[src/rtl/perf_counter_unit_pkg.sv]
// Shared state type, width constants and the saturating-increment helper
// used by the performance counter unit.
package perf_pkg;

   typedef enum logic [1:0] {
      COUNT  = 2'd0,
      DIVIDE = 2'd1,
      DONE   = 2'd2
   } state_t;

   localparam int CNT_W_DEFAULT = 19;
   localparam logic [CNT_W_DEFAULT-1:0] CNT_MAX = '1;

   // Counter slots held in the unit's counter array.
   localparam int NUM_CNT   = 5;
   localparam int IDX_CYCLE = 0;
   localparam int IDX_STALL = 1;
   localparam int IDX_ARITH = 2;
   localparam int IDX_MEM   = 3;
   localparam int IDX_INST  = 4;

   // Widths up to 32 bits share one helper; callers cast back to their width.
   function automatic logic [31:0] sat_inc(input logic [31:0] value,
                                           input logic [31:0] max_value,
                                           input logic        inc);
      if (inc && (value != max_value)) begin
         return value + 32'd1;
      end
      return value;
   endfunction

endpackage

[src/rtl/perf_counter_unit_if.sv]
// Event inputs and statistics outputs of the performance counter unit.
interface perf_counter_unit_if #(
   parameter int CNT_W = perf_pkg::CNT_W_DEFAULT
);
   logic             clear;
   logic             enable;
   logic             finish_i;
   logic             stall_i;
   logic             arith_retire_i;
   logic             mem_retire_i;
   logic             inst_retire_i;
   logic [CNT_W-1:0] stall_count;
   logic [CNT_W-1:0] arith_count;
   logic [CNT_W-1:0] mem_count;
   logic [CNT_W-1:0] cpi;
   logic [CNT_W-1:0] cycle_count;
   logic             cpi_valid;
   logic             busy;

   modport master (
      output clear, enable, finish_i, stall_i, arith_retire_i, mem_retire_i, inst_retire_i,
      input  stall_count, arith_count, mem_count, cpi, cycle_count, cpi_valid, busy
   );

   modport slave (
      input  clear, enable, finish_i, stall_i, arith_retire_i, mem_retire_i, inst_retire_i,
      output stall_count, arith_count, mem_count, cpi, cycle_count, cpi_valid, busy
   );
endinterface

[src/rtl/perf_counter_unit_seq_divider.sv]
// Iterative restoring unsigned divider: one quotient bit per clock, W clocks.
// A zero divisor is flagged at start and never launches an iteration.
module seq_divider #(
   parameter int W = 19
) (
   input  logic         clk,
   input  logic         rst_n,
   input  logic         i_start,
   input  logic         i_abort,
   input  logic [W-1:0] i_dividend,
   input  logic [W-1:0] i_divisor,
   output logic         o_busy,
   output logic         o_done,
   output logic         o_div_zero,
   output logic [W-1:0] o_quotient
);
   localparam int CW = (W > 1) ? $clog2(W) : 1;
   localparam logic [CW-1:0] LAST = CW'(W - 1);

   logic [W-1:0]  r_rem;
   logic [W-1:0]  r_quo;
   logic [W-1:0]  r_divisor;
   logic [CW-1:0] r_cnt;
   logic          r_busy;

   logic [W:0]    w_shift;
   logic [W-1:0]  w_diff;
   logic          w_fits;
   logic [W-1:0]  w_rem_next;
   logic [W-1:0]  w_quo_next;

   // Dividend bits shift out of r_quo's MSB while quotient bits shift in at the LSB.
   always_comb begin
      w_shift    = {r_rem, r_quo[W-1]};
      w_fits     = (w_shift >= {1'b0, r_divisor});
      w_diff     = w_shift[W-1:0] - r_divisor;
      w_rem_next = w_fits ? w_diff : w_shift[W-1:0];
      w_quo_next = {r_quo[W-2:0], w_fits};
   end

   always_ff @(posedge clk or negedge rst_n) begin
      if (!rst_n) begin
         r_rem     <= '0;
         r_quo     <= '0;
         r_divisor <= '0;
         r_cnt     <= '0;
         r_busy    <= 1'b0;
      end else if (i_abort) begin
         r_cnt  <= '0;
         r_busy <= 1'b0;
      end else if (r_busy) begin
         r_rem <= w_rem_next;
         r_quo <= w_quo_next;
         r_cnt <= r_cnt + CW'(1);
         if (r_cnt == LAST) begin
            r_busy <= 1'b0;
         end
      end else if (i_start && (i_divisor != '0)) begin
         r_rem     <= '0;
         r_quo     <= i_dividend;
         r_divisor <= i_divisor;
         r_cnt     <= '0;
         r_busy    <= 1'b1;
      end
   end

   assign o_busy     = r_busy;
   assign o_done     = r_busy && (r_cnt == LAST) && !i_abort;
   assign o_div_zero = i_start && (i_divisor == '0);
   assign o_quotient = w_quo_next;

endmodule

[src/rtl/perf_counter_unit.sv]
// Saturating stall/arith/mem/cycle/instruction counters; at program end the
// unit divides cycles by instructions and holds the CPI for the probe logic.
module perf_counter_unit
   import perf_pkg::*;
#(
   parameter int CNT_W = CNT_W_DEFAULT
) (
   input logic              clkFPGA,
   input logic              rst,
   perf_counter_unit_if.slave bus
);
   localparam logic [CNT_W-1:0] W_MAX = '1;

   state_t           r_state;
   logic [CNT_W-1:0] r_cnt [NUM_CNT];
   logic [CNT_W-1:0] r_cpi;
   logic             r_cpi_valid;

   logic [CNT_W-1:0] w_cnt_next [NUM_CNT];
   logic [NUM_CNT-1:0] w_event;
   logic             w_start;
   logic             w_div_busy;
   logic             w_div_done;
   logic             w_div_zero;
   logic [CNT_W-1:0] w_quotient;

   assign w_event[IDX_CYCLE] = 1'b1;
   assign w_event[IDX_STALL] = bus.stall_i;
   assign w_event[IDX_ARITH] = bus.arith_retire_i;
   assign w_event[IDX_MEM]   = bus.mem_retire_i;
   assign w_event[IDX_INST]  = bus.inst_retire_i;

   generate
      for (genvar gi = 0; gi < NUM_CNT; gi++) begin : g_cnt
         assign w_cnt_next[gi] = CNT_W'(sat_inc(32'(r_cnt[gi]), 32'(W_MAX),
                                                bus.enable & w_event[gi]));
      end
   endgenerate

   // The divider sees the counts including the finish cycle's own events.
   assign w_start = (r_state == COUNT) && bus.finish_i && !bus.clear;

   seq_divider #(.W(CNT_W)) u_div (
      .clk        (clkFPGA),
      .rst_n      (rst),
      .i_start    (w_start),
      .i_abort    (bus.clear),
      .i_dividend (w_cnt_next[IDX_CYCLE]),
      .i_divisor  (w_cnt_next[IDX_INST]),
      .o_busy     (w_div_busy),
      .o_done     (w_div_done),
      .o_div_zero (w_div_zero),
      .o_quotient (w_quotient)
   );

   always_ff @(posedge clkFPGA or negedge rst) begin
      if (!rst) begin
         for (int i = 0; i < NUM_CNT; i++) begin
            r_cnt[i] <= '0;
         end
         r_cpi       <= '0;
         r_cpi_valid <= 1'b0;
         r_state     <= COUNT;
      end else if (bus.clear) begin
         for (int i = 0; i < NUM_CNT; i++) begin
            r_cnt[i] <= '0;
         end
         r_cpi       <= '0;
         r_cpi_valid <= 1'b0;
         r_state     <= COUNT;
      end else begin
         case (r_state)
            COUNT: begin
               for (int i = 0; i < NUM_CNT; i++) begin
                  r_cnt[i] <= w_cnt_next[i];
               end
               if (bus.finish_i) begin
                  if (w_div_zero) begin
                     r_cpi       <= W_MAX;
                     r_cpi_valid <= 1'b1;
                     r_state     <= DONE;
                  end else begin
                     r_state <= DIVIDE;
                  end
               end
            end
            DIVIDE: begin
               if (w_div_done) begin
                  r_cpi       <= w_quotient;
                  r_cpi_valid <= 1'b1;
                  r_state     <= DONE;
               end
            end
            DONE: begin
               r_state <= DONE;
            end
            default: r_state <= COUNT;
         endcase
      end
   end

   assign bus.stall_count = r_cnt[IDX_STALL];
   assign bus.arith_count = r_cnt[IDX_ARITH];
   assign bus.mem_count   = r_cnt[IDX_MEM];
   assign bus.cycle_count = r_cnt[IDX_CYCLE];
   assign bus.cpi         = r_cpi;
   assign bus.cpi_valid   = r_cpi_valid;
   assign bus.busy        = w_div_busy;

endmodule
[src/flat_wrapper.sv]
// flat-port wrapper written by rule: the top's interface ports become plain ports
module perf_counter_unit_flat import perf_pkg::*;
#(
   parameter int CNT_W = CNT_W_DEFAULT
)
  (clkFPGA, rst, bus_clear, bus_enable, bus_finish_i, bus_stall_i, bus_arith_retire_i, bus_mem_retire_i, bus_inst_retire_i, bus_stall_count, bus_arith_count, bus_mem_count, bus_cpi, bus_cycle_count, bus_cpi_valid, bus_busy);
  perf_counter_unit_if #(.CNT_W(CNT_W)) bus_i ();
  input logic clkFPGA;
  input logic rst;
  input wire logic [$bits(bus_i.clear)-1:0] bus_clear;
  input wire logic [$bits(bus_i.enable)-1:0] bus_enable;
  input wire logic [$bits(bus_i.finish_i)-1:0] bus_finish_i;
  input wire logic [$bits(bus_i.stall_i)-1:0] bus_stall_i;
  input wire logic [$bits(bus_i.arith_retire_i)-1:0] bus_arith_retire_i;
  input wire logic [$bits(bus_i.mem_retire_i)-1:0] bus_mem_retire_i;
  input wire logic [$bits(bus_i.inst_retire_i)-1:0] bus_inst_retire_i;
  output wire logic [$bits(bus_i.stall_count)-1:0] bus_stall_count;
  output wire logic [$bits(bus_i.arith_count)-1:0] bus_arith_count;
  output wire logic [$bits(bus_i.mem_count)-1:0] bus_mem_count;
  output wire logic [$bits(bus_i.cpi)-1:0] bus_cpi;
  output wire logic [$bits(bus_i.cycle_count)-1:0] bus_cycle_count;
  output wire logic [$bits(bus_i.cpi_valid)-1:0] bus_cpi_valid;
  output wire logic [$bits(bus_i.busy)-1:0] bus_busy;
  assign bus_i.clear = bus_clear;
  assign bus_i.enable = bus_enable;
  assign bus_i.finish_i = bus_finish_i;
  assign bus_i.stall_i = bus_stall_i;
  assign bus_i.arith_retire_i = bus_arith_retire_i;
  assign bus_i.mem_retire_i = bus_mem_retire_i;
  assign bus_i.inst_retire_i = bus_inst_retire_i;
  assign bus_stall_count = bus_i.stall_count;
  assign bus_arith_count = bus_i.arith_count;
  assign bus_mem_count = bus_i.mem_count;
  assign bus_cpi = bus_i.cpi;
  assign bus_cycle_count = bus_i.cycle_count;
  assign bus_cpi_valid = bus_i.cpi_valid;
  assign bus_busy = bus_i.busy;
  perf_counter_unit #(.CNT_W(CNT_W)) u_core (.clkFPGA(clkFPGA), .rst(rst), .bus(bus_i));
endmodule
[config.mk]
export PLATFORM = asap7
export DESIGN_NAME = perf_counter_unit_flat
export DESIGN_NICKNAME = d
export VERILOG_FILES = /design/src/rtl/perf_counter_unit_pkg.sv /design/src/rtl/perf_counter_unit_if.sv /design/src/rtl/perf_counter_unit_seq_divider.sv /design/src/rtl/perf_counter_unit.sv /design/src/flat_wrapper.sv
export SDC_FILE = /design/constraint.sdc
export NUM_CORES = 1
export LEC_CHECK = 0
export ABC_AREA = 0
export BUFFER_PORTS_ARGS = -buffer_cell BUFx3_ASAP7_75t_R
export CORE_MARGIN = 3
export CORE_UTILIZATION = 40
export CORNER = BC
export CTS_CLUSTER_SIZE = 28
export DETAILED_ROUTE_END_ITERATION = 12
export PLACE_DENSITY = 0.57
export REMOVE_ABC_BUFFERS = 1
export SYNTH_ARGS = -nofsm -noshare
export SYNTH_HDL_FRONTEND = slang
export SYNTH_SLANG_ARGS = --single-unit
[constraint.sdc]
# times in ps, capacitances in fF
create_clock -name clkFPGA -period 410 [get_ports clkFPGA]
set_clock_uncertainty 15 [all_clocks]
set_input_delay 41 -clock clkFPGA [delete_from_list [all_inputs] [get_ports clkFPGA]]
set_output_delay 41 -clock clkFPGA [all_outputs]
set_load 5 [all_outputs]
### Yosys cells after proc, flatten, opt, wreduce, memory -nomap -nowiden

Cells that the tools add are included.

* flip-flop bits (word level): 180
* bits in latches: 0
* bits in writable memories: 0
* bits in read-only memories: 0
* bits of input ports: 9
* output and inout bits: 97
* logic and storage cells: 111
* memories kept: 0

* add/sub/neg operators: 7
* multiply operators: 0
* div/mod/pow operators: 0
* magnitude comparators: 1
* eq/ne operators: 11
* shift operators: 0
* muxes and demuxes: 44
* bitwise gates (word level): 6
* reductions and logical operators: 29

Operator list (number)
* $mux W19: 19
* $mux W95: 2
* $add A19 B1 Y19 const B: 5
* $ne A19 B19 Y1 const B: 5
* $pmux W19 S2: 1
* $ge A20 B19 Y1: 1
* $logic_not A19 Y1: 1
* $reduce_bool A19 Y1: 1
* $sub A19 B19 Y19: 1
* $mux W5: 3
* $mux W1: 13
* $logic_and A1 B1 Y1: 11
* $reduce_and A2 Y1: 5
* $reduce_bool A2 Y1: 5
* $ne A3 B3 Y1 const B: 3
* $mux W2: 4
* $pmux W2 S3: 1
* $reduce_bool A3 Y1: 2
* $add A5 B1 Y5 const B: 1
* $eq A5 B5 Y1 const B: 1
* $and A1 B1 Y1: 4
* $reduce_and A4 Y1: 1
* $reduce_and A3 Y1: 1
* $eq A2 B1 Y1 const B: 1
* 5 further kinds: 6

### Logic depth before layout (Yosys ltp)

Gate-level depths: netlist of the first run.

* word-level depth: 10
* gate-level depth with buffers: 13

### Modules after synthesis

A second synthesis of the first run with hierarchy kept.

* cells, all modules: 1357
* area, all modules: 180.938 µm²

Modules (own cells, without submodules)
* perf_counter_unit: times used 1, cells each 826, area an instance 109.860 µm², seq. area each 44.352 µm²
* seq_divider: times used 1, cells each 531, area an instance 71.078 µm², seq. area each 23.882 µm²

### Worst setup path before layout of the first run

OpenSTA, ideal clock, no wires.

* path kind: register to register
* start point: register u_core.r_cnt[3] in the netlist's numbering
* end point: register u_core.u_div.r_divisor[11]
* setup time: 14.7 ps
* arrival time: 317.7 ps
* data required time: 380.3 ps
* path slack: 62.6 ps
* cell stages (with the launch flop): 12
* path buffers: 3
* clock period less this slack: 347.4 ps
* cells stage by stage: DFFASRHQNx1 -> BUFx6f -> OR4x1 -> OR3x1 -> OR3x1 -> OR5x1 -> XNOR2x1 -> AND4x2 -> AO211x2 -> BUFx3 -> BUFx2 -> OA21x2

* longest elaborated chain between the ends: 7
* elaborated cells on any way between the ends: 9
* those cells by class: add/sub: 1; eq/ne: 1; mux: 3; reduce/logical: 4

RTL lines
* from (decl): RTL line perf_counter_unit.sv:15 `logic [CNT_W-1:0] r_cnt [NUM_CNT];`
* from (signal, indexed assignment): RTL line perf_counter_unit.sv:75 `r_cnt[i] <= w_cnt_next[i];`
* branches (longest 3 deep; another with $add A19 B1 Y19)
* $mux W19 *: RTL line perf_counter_unit_pkg.sv:29 `return value;`
* $reduce_bool A19 Y1: RTL line perf_counter_unit_seq_divider.sv:58 `end else if (i_start && (i_divisor != '0)) begin`
* $logic_and A1 B1 Y1: RTL line perf_counter_unit_seq_divider.sv:58
* $reduce_and A3 Y1 (no line)
* to (signal assigned): RTL line perf_counter_unit_seq_divider.sv:61 `r_divisor <= i_divisor;`
* to (decl): RTL line perf_counter_unit_seq_divider.sv:22 `logic [W-1:0] r_divisor;`

Mark *: on every way between the ends. The select of a mux whose other input is x is not followed.
A chain may end at the register's enable or synchronous reset.

### Final worst setup path of the first run

* start point: register u_core.r_cnt[8] in the netlist's numbering
* end point: register u_core.u_div.r_rem[13]

* longest elaborated chain between the ends: 8
* elaborated cells on any way between the ends: 10
* those cells by class: add/sub: 1; eq/ne: 1; mux: 3; reduce/logical: 5

RTL lines
* branches (longest 3 deep; another with $add A19 B1 Y19)
* $mux W19 *: RTL line perf_counter_unit_pkg.sv:29
* $reduce_bool A19 Y1 *: RTL line perf_counter_unit_seq_divider.sv:58
* $logic_and A1 B1 Y1 *: RTL line perf_counter_unit_seq_divider.sv:58
* $reduce_bool A2 Y1 (no line) *
* $reduce_and A2 Y1 (no line) *
* to (signal assigned): RTL line perf_counter_unit_seq_divider.sv:52 `r_rem <= w_rem_next;`
* to (decl): RTL line perf_counter_unit_seq_divider.sv:20 `logic [W-1:0] r_rem;`

Marks and branches as above.

==> results of run 1 <==
## where the power goes
group | internal (µW) | leakage, µW | switching, µW
Sequential | 740 | 0.0191 | 222
Clock | 328 | 0.00495 | 264
Combinational | 775 | 0.0764 | 832
Total | 1840 | 0.100 | 1320
## worst max-delay path, stage by stage (launching register included)
cell,delay (ps)
DFFASRHQNx1,61
OR5x1,44
NOR3x1,26
AOI211x1,23
XOR2x2,31
AND3x1,19
AND5x2,35
AO221x2,44
BUFx3,25
AO32x1,20
OR3x1,13
## final timing paths
check / cells past startpoint / end / slack, ps
setup / recovery: 10 / u_core.u_div.r_rem[13] / 30
hold / removal: 5 / u_core.bus.arith_count[17] / 6
setup reg to reg: 10 / u_core.u_div.r_rem[13] / 30
hold reg to reg: 1 / u_core.bus.cpi[9] / 24
max in group asynchronous: 5 / u_core.bus.cycle_count[2] / 287
min in group asynchronous: 4 / u_core.u_div.r_rem[6] / 6
## state kept, by name, indices dropped and copies added, names as in the netlist
register,count
u_core.bus.arith_count,19
u_core.bus.cpi,19
u_core.bus.cpi_valid,1
u_core.bus.cycle_count,19
u_core.bus.mem_count,19
u_core.bus.stall_count,19
u_core.r_cnt,19
u_core.r_state,2
u_core.u_div.o_busy,1
u_core.u_div.r_cnt,5
u_core.u_div.r_divisor,19
u_core.u_div.r_quo,19
u_core.u_div.r_rem,19
## layout make-up
type,count,area [µm²]
clock buffers,24,4.67
clock inverters,8,0.729
flip-flops and latches,180,68.2
fillers,2153,227
inverters,146,6.40
multi-input cells,785,82.9
repair buffers,141,12.5
tie cells,180,7.87
well taps,150,4.37
## cell usage in the layout, fill, tap and decap left out, types with 3 or more instances in the layout
cell	instances
AND2x2	42
AND3x1	86
AND4x1	4
AND5x1	3
AO211x2	3
AO21x1	62
AO22x1	3
AO32x1	18
AOI211x1	5
AOI21x1	34
BUFx10	16
BUFx12	3
BUFx2	14
BUFx3	122
BUFx6f	5
BUFx8	3
DFFASRHQNx1	180
INVx1	145
INVx5	4
MAJx2	11
NAND2x1	98
NAND3x1	3
NOR2x1	45
NOR3x1	7
OA211x2	31
OA21x2	42
OA31x2	3
OAI21x1	42
OAI22x1	4
OR2x2	37
OR3x1	90
OR4x1	17
OR5x1	9
TIEHIx1	180
XNOR2x2	65
XOR2x2	9
## per-layer routing
metal / vias up / GRT usage (%)
M1: 4320 / -
M2: 6515 / 14.3
M3: 456 / 11.5
M4: 82 / 3.29
M5: 0 / 1.08
M6: 0 / 0
M7: - / 0
## cell families after synthesis
family                   synth area share, %
AND/OR/NAND/NOR                         24.1
buffers and inverters                   10.1
AO/OA/AOI/OAI                           16.9
flip-flops                              40.6
XOR/XNOR                                7.16
adder cells (fa/ha/maj)                 1.10
other                                 0.0260
## metrics by stage
| step | worst slack [ps] | total power (µW) | cell area, µm² | util (%) | hold WS [ps] |
|---|---|---|---|---|---|
| 2_1_floorplan | 6.07 | 2290 | 165 | - | 9.10 |
| 3_3_place_gp | 39.9 | 2580 | 181 | 43.7 | 24.4 |
| 3_5_place_dp | 36.3 | 2580 | 181 | 43.7 | 24.5 |
| 4_1_cts | 33.6 | 3180 | 188 | 45.3 | 0.494 |
| 5_1_grt | 21.0 | 3290 | 188 | 45.3 | 2.93 |
| 6_report | 30.4 | 3160 | 188 | 45.3 | 5.99 |
## timing repair
item / CTS / global route
hold buffers: 13 / 0
setup endpoints to repair: 0 / 0
hold endpoints to repair: 76 / 0
==> results_dict.tcl, run 1 <==
set metrics [dict create \
    status "finished, final reports clean" \
    path_max_fanout 13 \
    synth.top_cell.area_share_pct 40.6 \
    ant_nets 0 \
    viasPerCell 7.05 \
    path_clk_slew_ps 15 \
    start_util_pct 40.6 \
    ys_types 43 \
    core-area_um2 414 \
    postCtsSetupBuffers 0 \
    cts_max_path_buffers 2 \
    cts_buffers 17 \
    nets 1462 \
    final_cells 1614 \
    timing.rr.start "u_core.r_cnt[8]" \
    maxSlewViolCount 0 \
    tightest_slew_ps 205 \
    hpwl_um 2620 \
    cts_root_buffer "BUFx4" \
    worstSkewPairLatency_ps 67 \
    yosys_register_bits 180 \
    synth_largest_area_cell "DFFASRHQNx1" \
    worst_setup_path_start_kind "register" \
    gp_congestion 0.551 \
    h-tree-depth 4 \
    syn_inst 1250 \
    die_w_um 26.5 \
    grt_overflow 0 \
    ys_async_sr_fraction_pct 100 \
    cts_tree "done" \
    dpl.cell_count 1569 \
    synth.area.top_cells "DFFASRHQNx1, XNOR2x2, BUFx2" \
    top_layer_used "M5" \
    grt_start_max_net_pins 83 \
    wl_per_cell_um 2.23 \
    port_buffers 105 \
    drt-total-wl_um 3600 \
    synth_warnings 1 \
    hold_path.class "in -> reg" \
    first_iter_violations 261 \
    arrival_ps 416 \
    synth_area_um2 168 \
    dieHeight_um 26.5 \
    p_leak_uw 0.100 \
    hold_violations 0 \
    fin_crit_sh_pct 92.6 \
    required_ps 446 \
    drc 0 \
    synth_ff_type "DFFASRHQNx1" \
    max-slew-margin-rel_pct 36.0 \
    grt_usage_pct 6.17 \
    synth_most_common_cell "DFFASRHQNx1" \
    vias 11400 \
    drv_cap 0 \
    max-vdd-ir-drop_mv 4.80 \
    synthTopCellsByCount "DFFASRHQNx1, INVx1, BUFx2" \
    m2Wirelength_um 1480 \
    p_per_area_nw_per_um2 16800 \
    grt_pass1_vias 10300 \
    end_kind "register" \
    io_pins 106 \
    critical_path_class "reg -> reg" \
    ctsResizeCount 0 \
    route.m3.wl_um 1690 \
    grt_pass1_wl_um 5620 \
    fmax_ghz 2.63 \
    clkSinkCount 180 \
    setup_viol_count_final 0 \
    antenna_cells 0 \
    drt_first_pass_iters 4 \
    rows 75 \
    startpoint "u_core.r_cnt[8]" \
    area_growth_pct 11.5 \
    syn_avg_cell_area_um2 0.135 \
    post-route-min-period_ps 380 \
    wl_m4_um 368 \
    timing.setup.tns_ps 0 \
    min-delay-start "bus_enable" \
    seq_area_frac_synth_pct 40.6 \
    drive_above_1_share_pct 28.8 \
    rsz0062_at_grt "no" \
    die_area_um2 703 \
]
Note: power is estimated with default switching activity, not from simulation.
==> inputs of run 2 (changes only) <==
Settings changed: PLACE_DENSITY 0.57 to 0.69, SYNTH_HIERARCHICAL from default to 1, SYNTH_MINIMUM_KEEP_SIZE from default to 0.
==> run 2 against run 1 <==
Net effect:
- the run now ends with negative setup slack unresolved
- synthesized cell count rose by 8.6%
- power fell by 34%
- final area grew 6.4%
- worst setup slack lost 32 ps
- clock power down 5.9%
- non-clock buffer count up 22
- area after synthesis up 7.5%
- wire length increased by 5.9%
- sequential share of layout area shrank 2.2 points
- combinational power decreased by 53%
- largest power group unchanged
- global-route usage shrank 0.062 points
- maximum frequency fell by 7.8%
==> results_dict.tcl, run 2 <==
set metrics [dict create \
    critical_path_class "reg -> reg" \
    path_cells "OR4x1 -> OR2x2 -> OR5x1 -> OR2x2 -> XOR2x2 -> OR4x1 -> OR5x1 -> OR5x1 -> NOR2x1 -> AND3x1 -> AO21x1 -> AO21x2 -> BUFx3 -> OA211x2 -> AO21x1" \
    maxSlewViolCount 0 \
    synth_most_common_cell "DFFASRHQNx1" \
    drt-total-wl_um 3810 \
    yosys_register_bits 180 \
    path_clk_slew_ps 14 \
    seq_area_frac_synth_pct 37.7 \
    r2r_slack_ps -2 \
    synth_area_um2 181 \
    post-place-ws_ps -21.0 \
    grt_pass1_wl_um 5970 \
    hpwl_um 2870 \
    cts_max_path_buffers 2 \
    rows 77 \
    timing.final.ws_setup_ps -1.61 \
    grt_overflow 0 \
    antenna_cells 0 \
    synth.top_cell.area_share_pct 37.7 \
    setup_viol_count_final 10 \
    gp_congestion 0.561 \
    timing.rr.start "u_core/r_cnt[0]" \
    required_ps 444 \
    cts_root_buffer "BUFx4" \
    clkSinkCount 180 \
    worst_setup_path_start_kind "register" \
    critPathTopFamily "simple AND/OR/NAND/NOR gates" \
    tightest_slew_ps 225 \
    crit_buf_inv 1 \
    hold_violations 0 \
    p_per_area_nw_per_um2 10400 \
    r2r-end "u_core/bus.cpi[12]" \
    dpl_cell_area_um2 194 \
    port_buffers 105 \
    max-slew-margin-rel_pct 29.8 \
    cts_tree "done" \
    dpl.cell_count 1676 \
    rr_worst_depth 15 \
    dieHeight_um 27.3 \
    die_w_um 27.3 \
    cpMostUsedCell "OR5x1" \
    fmax_ghz 2.43 \
    start_util_pct 41.0 \
    slowest_stage "DFFASRHQNx1" \
    die_area_um2 744 \
    fin_area_um2 200 \
    cts_buffers 17 \
    drc 0 \
    syn_inst 1357 \
    grt_start_max_net_pins 65 \
    end_kind "register" \
    ys_async_sr_fraction_pct 100 \
    first_iter_violations 342 \
    syn_avg_cell_area_um2 0.133 \
    wl_per_cell_um 2.22 \
    synth.area.top_cells "DFFASRHQNx1, BUFx2, INVx1" \
    worstSkewPairLatency_ps 66 \
    nets 1560 \
    grt_pass1_vias 11300 \
    post-route-min-period_ps 412 \
    area_growth_pct 10.4 \
    grt_usage_pct 6.10 \
    layout_common_cells "DFFASRHQNx1, TIEHIx1, INVx1" \
    h-tree-depth 4 \
    p_leak_uw 0.111 \
    whs_ps 4.32 \
    arrival_ps 446 \
    synth_ff_type "DFFASRHQNx1" \
    status "finished with violations" \
    io_pins 106 \
    drv_cap 0 \
    synth_largest_area_cell "DFFASRHQNx1" \
    synthTopCellsByCount "DFFASRHQNx1, INVx1, BUFx2" \
    slowest_delay_ps 43 \
    synth_warnings 34 \
    hold_path.class "in -> async" \
    core-area_um2 441 \
    final.fill_count 2208 \
    timing.setup.tns_ps -9.60 \
    violations "negative setup slack" \
    vias 12700 \
    final_cells 1717 \
    ant_nets 0 \
    drive_above_1_share_pct 32.8 \
    fin_crit_sh_pct 100 \
    rsz0062_at_grt "yes" \
    drt_first_pass_iters 4 \
    max-vdd-ir-drop_mv 3.66 \
    ys_types 52 \
    path_max_fanout 7 \
    viasPerCell 7.38 \
]
==> run 2: layout make-up <==
type	count	area, µm²	share of cell area, %
Clock buffer	22	4.10	2.05
Clock inverter	10	1.08	0.540
Inverter	169	7.45	3.73
Multi-Input combinational cell	839	91.8	46.0
Sequential cell	180	68.2	34.2
Tap cell	154	4.49	2.25
Tie cell	180	7.87	3.94
Timing Repair Buffer	163	14.7	7.35
==> run 2: kinds of logic (layout without fill, tap and decap cells) <==
kind of cell / Yosys count / in the layout / synth area share (%)
xor+xnor: 70 / 70 / 6.30
flops: 180 / 180 / 37.7
compound gates: 326 / 326 / 20.9
other cells: 2 / 180 / 0.0483
fa+ha+maj: 9 / 9 / 0.693
buf+inv: 336 / 364 / 11.5
simple gates: 434 / 434 / 22.8
==> run 2: worst max-delay path by stage <==
stage,start,to,cells after the start
3_3_place_gp,u_core/r_cnt[2],u_core/bus.cpi[8],15
5_1_grt,u_core/r_cnt[0],u_core/bus.cpi[7],15
3_5_place_dp,u_core/r_cnt[3],u_core/bus.cpi[10],15
2_1_floorplan,u_core/r_cnt[0],u_core/u_div/r_rem[18],12
6_report,u_core/r_cnt[0],u_core/bus.cpi[12],15
4_1_cts,u_core/r_cnt[0],u_core/bus.cpi[7],15
==> run 2: repair_timing <==
action | CTS | global route
gates cloned | 3 | 0
gates resized for setup | 8 | 0
setup buffers | 1 | 1
setup endpoints to repair | 49 | 17
pin swaps | 9 | 0
hold buffers | 4 | 0
endpoints found under the hold margin | 67 | 0
==> run 2: stage by stage <==
stage               util, %  total power [µW]
floorplan                 -              1390
global placement       43.9              1510
detailed placement     43.9              1520
CTS                    45.2              2070
global route           45.3              2140
finish                 45.3              2070
==> run 2: power breakdown <==
part           total (µW)  leakage, µW  internal, µW  switching [µW]
Sequential            755       0.0191           596             158
Clock                 557      0.00448           290             267
Combinational         759       0.0871           375             384
==> run 2: per-layer routing <==
| layer | part of all wire, % | GRT usage (%) | vias up | routed length, µm |
|---|---|---|---|---|
| M5 | 1.9 | 1.00 | 0 | 71 |
| M1 | - | - | 4730 | - |
| M7 | 0 | 0 | - | 0 |
| M2 | 38 | 13.7 | 7116 | 1430 |
| M3 | 49 | 12.2 | 729 | 1870 |
| M4 | 11 | 2.68 | 93 | 428 |
| M6 | 0 | 0 | 0 | 0 |
==> inputs of run 3 (changes only) <==
Settings changed: GPL_TIMING_DRIVEN from default to 0, HOLD_SLACK_MARGIN from default to 5.0.
==> run 3 against run 2 <==
Net effect:
- non-clock buffer count shrank 9
- critical path type unchanged
- critical path depth is the same
- clock-buffer cell count grew 2
- the flow still finishes with violations (negative setup slack)
- maximum frequency shrank 2.3%
- power grew 0.36%
- clock power shrank 0.9%
- largest power group unchanged
- final area grew 0.53%
==> results_dict.tcl, run 3 (synthesis results as in run 2) <==
set metrics [dict create \
    status "finished with violations" \
    violations "negative setup slack" \
    drt_first_pass_iters 4 \
    fmax_ghz 2.37 \
    dpl_cell_area_um2 190 \
    drv_cap 0 \
    die_w_um 27.3 \
    finalPower_uw 2080 \
    max-slew-margin-rel_pct 25.5 \
    rows 77 \
    worst_setup_path_start_kind "register" \
    cts_tree "done" \
    die_area_um2 744 \
    whs_ps 8.70 \
    grt_overflow 0 \
    cts_max_path_buffers 2 \
    clkSinkCount 180 \
    min-delay-start "bus_stall_i" \
    worstSkewPairLatency_ps 67 \
    cts_root_buffer "BUFx4" \
    end_kind "register" \
    nets 1558 \
    gp_congestion 0.553 \
    drt-total-wl_um 3850 \
    critical_path_class "reg -> reg" \
    port_buffers 105 \
    area_growth_pct 11.0 \
    hold_depth 4 \
    fin_crit_sh_pct 103 \
    first_iter_violations 307 \
    slowest_stage "DFFASRHQNx1" \
    setup_viol_count_final 20 \
    r2r_slack_ps -11 \
    postLayoutCoreUtil_pct 45.5 \
    grt_pass1_vias 11100 \
    start_util_pct 41.0 \
    maxSlewViolCount 0 \
    cpMostUsedCell "OR5x1" \
    hpwl_um 2760 \
    dieHeight_um 27.3 \
    timing.final.ws_setup_ps -11.2 \
    timing.rr.start "u_core/r_cnt[3]" \
    arrival_ps 457 \
    h-tree-depth 4 \
    rsz0062_at_grt "yes" \
    grt_start_max_net_pins 69 \
    vias 12600 \
    fin_area_um2 201 \
    slowest_delay_ps 49 \
    viasPerCell 7.36 \
    tightest_slew_ps 238 \
    path_cells "OR4x1 -> OR2x2 -> OR5x1 -> OR5x1 -> XOR2x2 -> OR4x1 -> OR5x1 -> OR5x1 -> NOR2x1 -> AND3x1 -> AO21x2 -> AO21x2 -> BUFx6f -> OA211x2 -> AO21x1" \
    post-route-min-period_ps 421 \
    layout_common_cells "DFFASRHQNx1, TIEHIx1, INVx1" \
    r2r-end "u_core/bus.cpi[7]" \
    antenna_cells 0 \
    p_leak_uw 0.111 \
    cts_buffers 17 \
    required_ps 446 \
    core-area_um2 441 \
    p_per_area_nw_per_um2 10400 \
    io_pins 106 \
    grt_usage_pct 6.06 \
    path_clk_slew_ps 15 \
    final.fill_count 2201 \
    grt_pass1_wl_um 5920 \
    hold_path.class "in -> reg" \
    hold_violations 0 \
    max-vdd-ir-drop_mv 3.12 \
    drive_above_1_share_pct 33.2 \
    ant_nets 0 \
    drc 0 \
    rr_worst_depth 15 \
    wl_per_cell_um 2.25 \
    path_max_fanout 5 \
    worstHoldEndpoint "u_core/bus.stall_count[0]" \
]
==> run 3: cell count changes in the layout (fill, tap and decap cells not counted), moves of 2 or more <==
| cell | delta |
|---|---|
| NAND2x2 | +2 |
| BUFx3 | -20 |
| BUFx2 | +9 |
| AND2x4 | +4 |
| OR3x1 | -2 |
| AO21x2 | +4 |
| INVx4 | -2 |
| BUFx16f | +3 |
| AO21x1 | -2 |
==> run 3: metrics by stage <==
step / std cells / worst slack [ps] / TNS, ps
finish: 1713 / -11.2 / -123
global route: 1713 / -22.3 / -511
CTS: 1697 / -10.7 / -114
detailed placement: 1631 / -136 / -8276
global placement: 1627 / -197 / -14312
floorplan: 1368 / -87.9 / -4867
==> run 3: worst max path at each step <==
| stage | startpoint | end | slack, ps |
|---|---|---|---|
| detailed placement | u_core/r_cnt[0] | u_core/u_div/r_rem[18] | -136 |
| global route | u_core/r_cnt[8] | u_core/bus.cpi[7] | -22 |
| global placement | bus_clear | u_core/bus.cpi[12] | -197 |
| finish | u_core/r_cnt[3] | u_core/bus.cpi[7] | -11 |
| CTS | u_core/r_cnt[3] | u_core/bus.cpi[6] | -11 |
| floorplan | u_core/r_cnt[0] | u_core/u_div/r_rem[18] | -88 |
==> run 3: timing repair <==
| item | 4_1_cts | 5_1_grt |
|---|---|---|
| pin swaps | 19 | 12 |
| endpoints found under the setup margin | 83 | 58 |
| hold buffers | 11 | 0 |
| setup buffers | 22 | 13 |
| gates cloned | 3 | 4 |
| gates resized for setup | 19 | 6 |
| hold endpoints to repair | 65 | 0 |
==> run 3: per-layer routing <==
| metal | routed length, µm | up-vias | part of all wire (%) | track usage, % |
|---|---|---|---|---|
| M6 | 0 | 0 | 0 | 0 |
| M4 | 409 | 90 | 11 | 2.63 |
| M1 | - | 4733 | - | - |
| M2 | 1410 | 7111 | 37 | 13.5 |
| M5 | 82 | 0 | 2.1 | 1.09 |
| M7 | 0 | - | 0 | 0 |
| M3 | 1950 | 675 | 51 | 12.3 |
==> run 3: power breakdown <==
| group | switching, µW | internal [µW] |
|---|---|---|
| sequential | 160 | 597 |
| clock | 255 | 297 |
| combinational | 386 | 384 |
==> run 3: worst max-delay path, delay by kind of cell, from the launching register on <==
| family | cells | cell delay, ps |
|---|---|---|
| buf+inv | 1 | 15 |
| flops | 1 | 49 |
| xor+xnor | 1 | 21 |
| compound gates | 4 | 70 |
| simple gates | 9 | 232 |
==> run 3: cell type report <==
cell class	instances	area, µm²	share of cell area [%]
clock buffers	24	4.30	2.14
tie cells	180	7.87	3.92
well taps	154	4.49	2.24
multi-input cells	846	93.0	46.3
repair buffers	154	14.7	7.31
inverters	169	7.49	3.73
flip-flops and latches	180	68.2	34.0
clock inverters	6	0.744	0.370
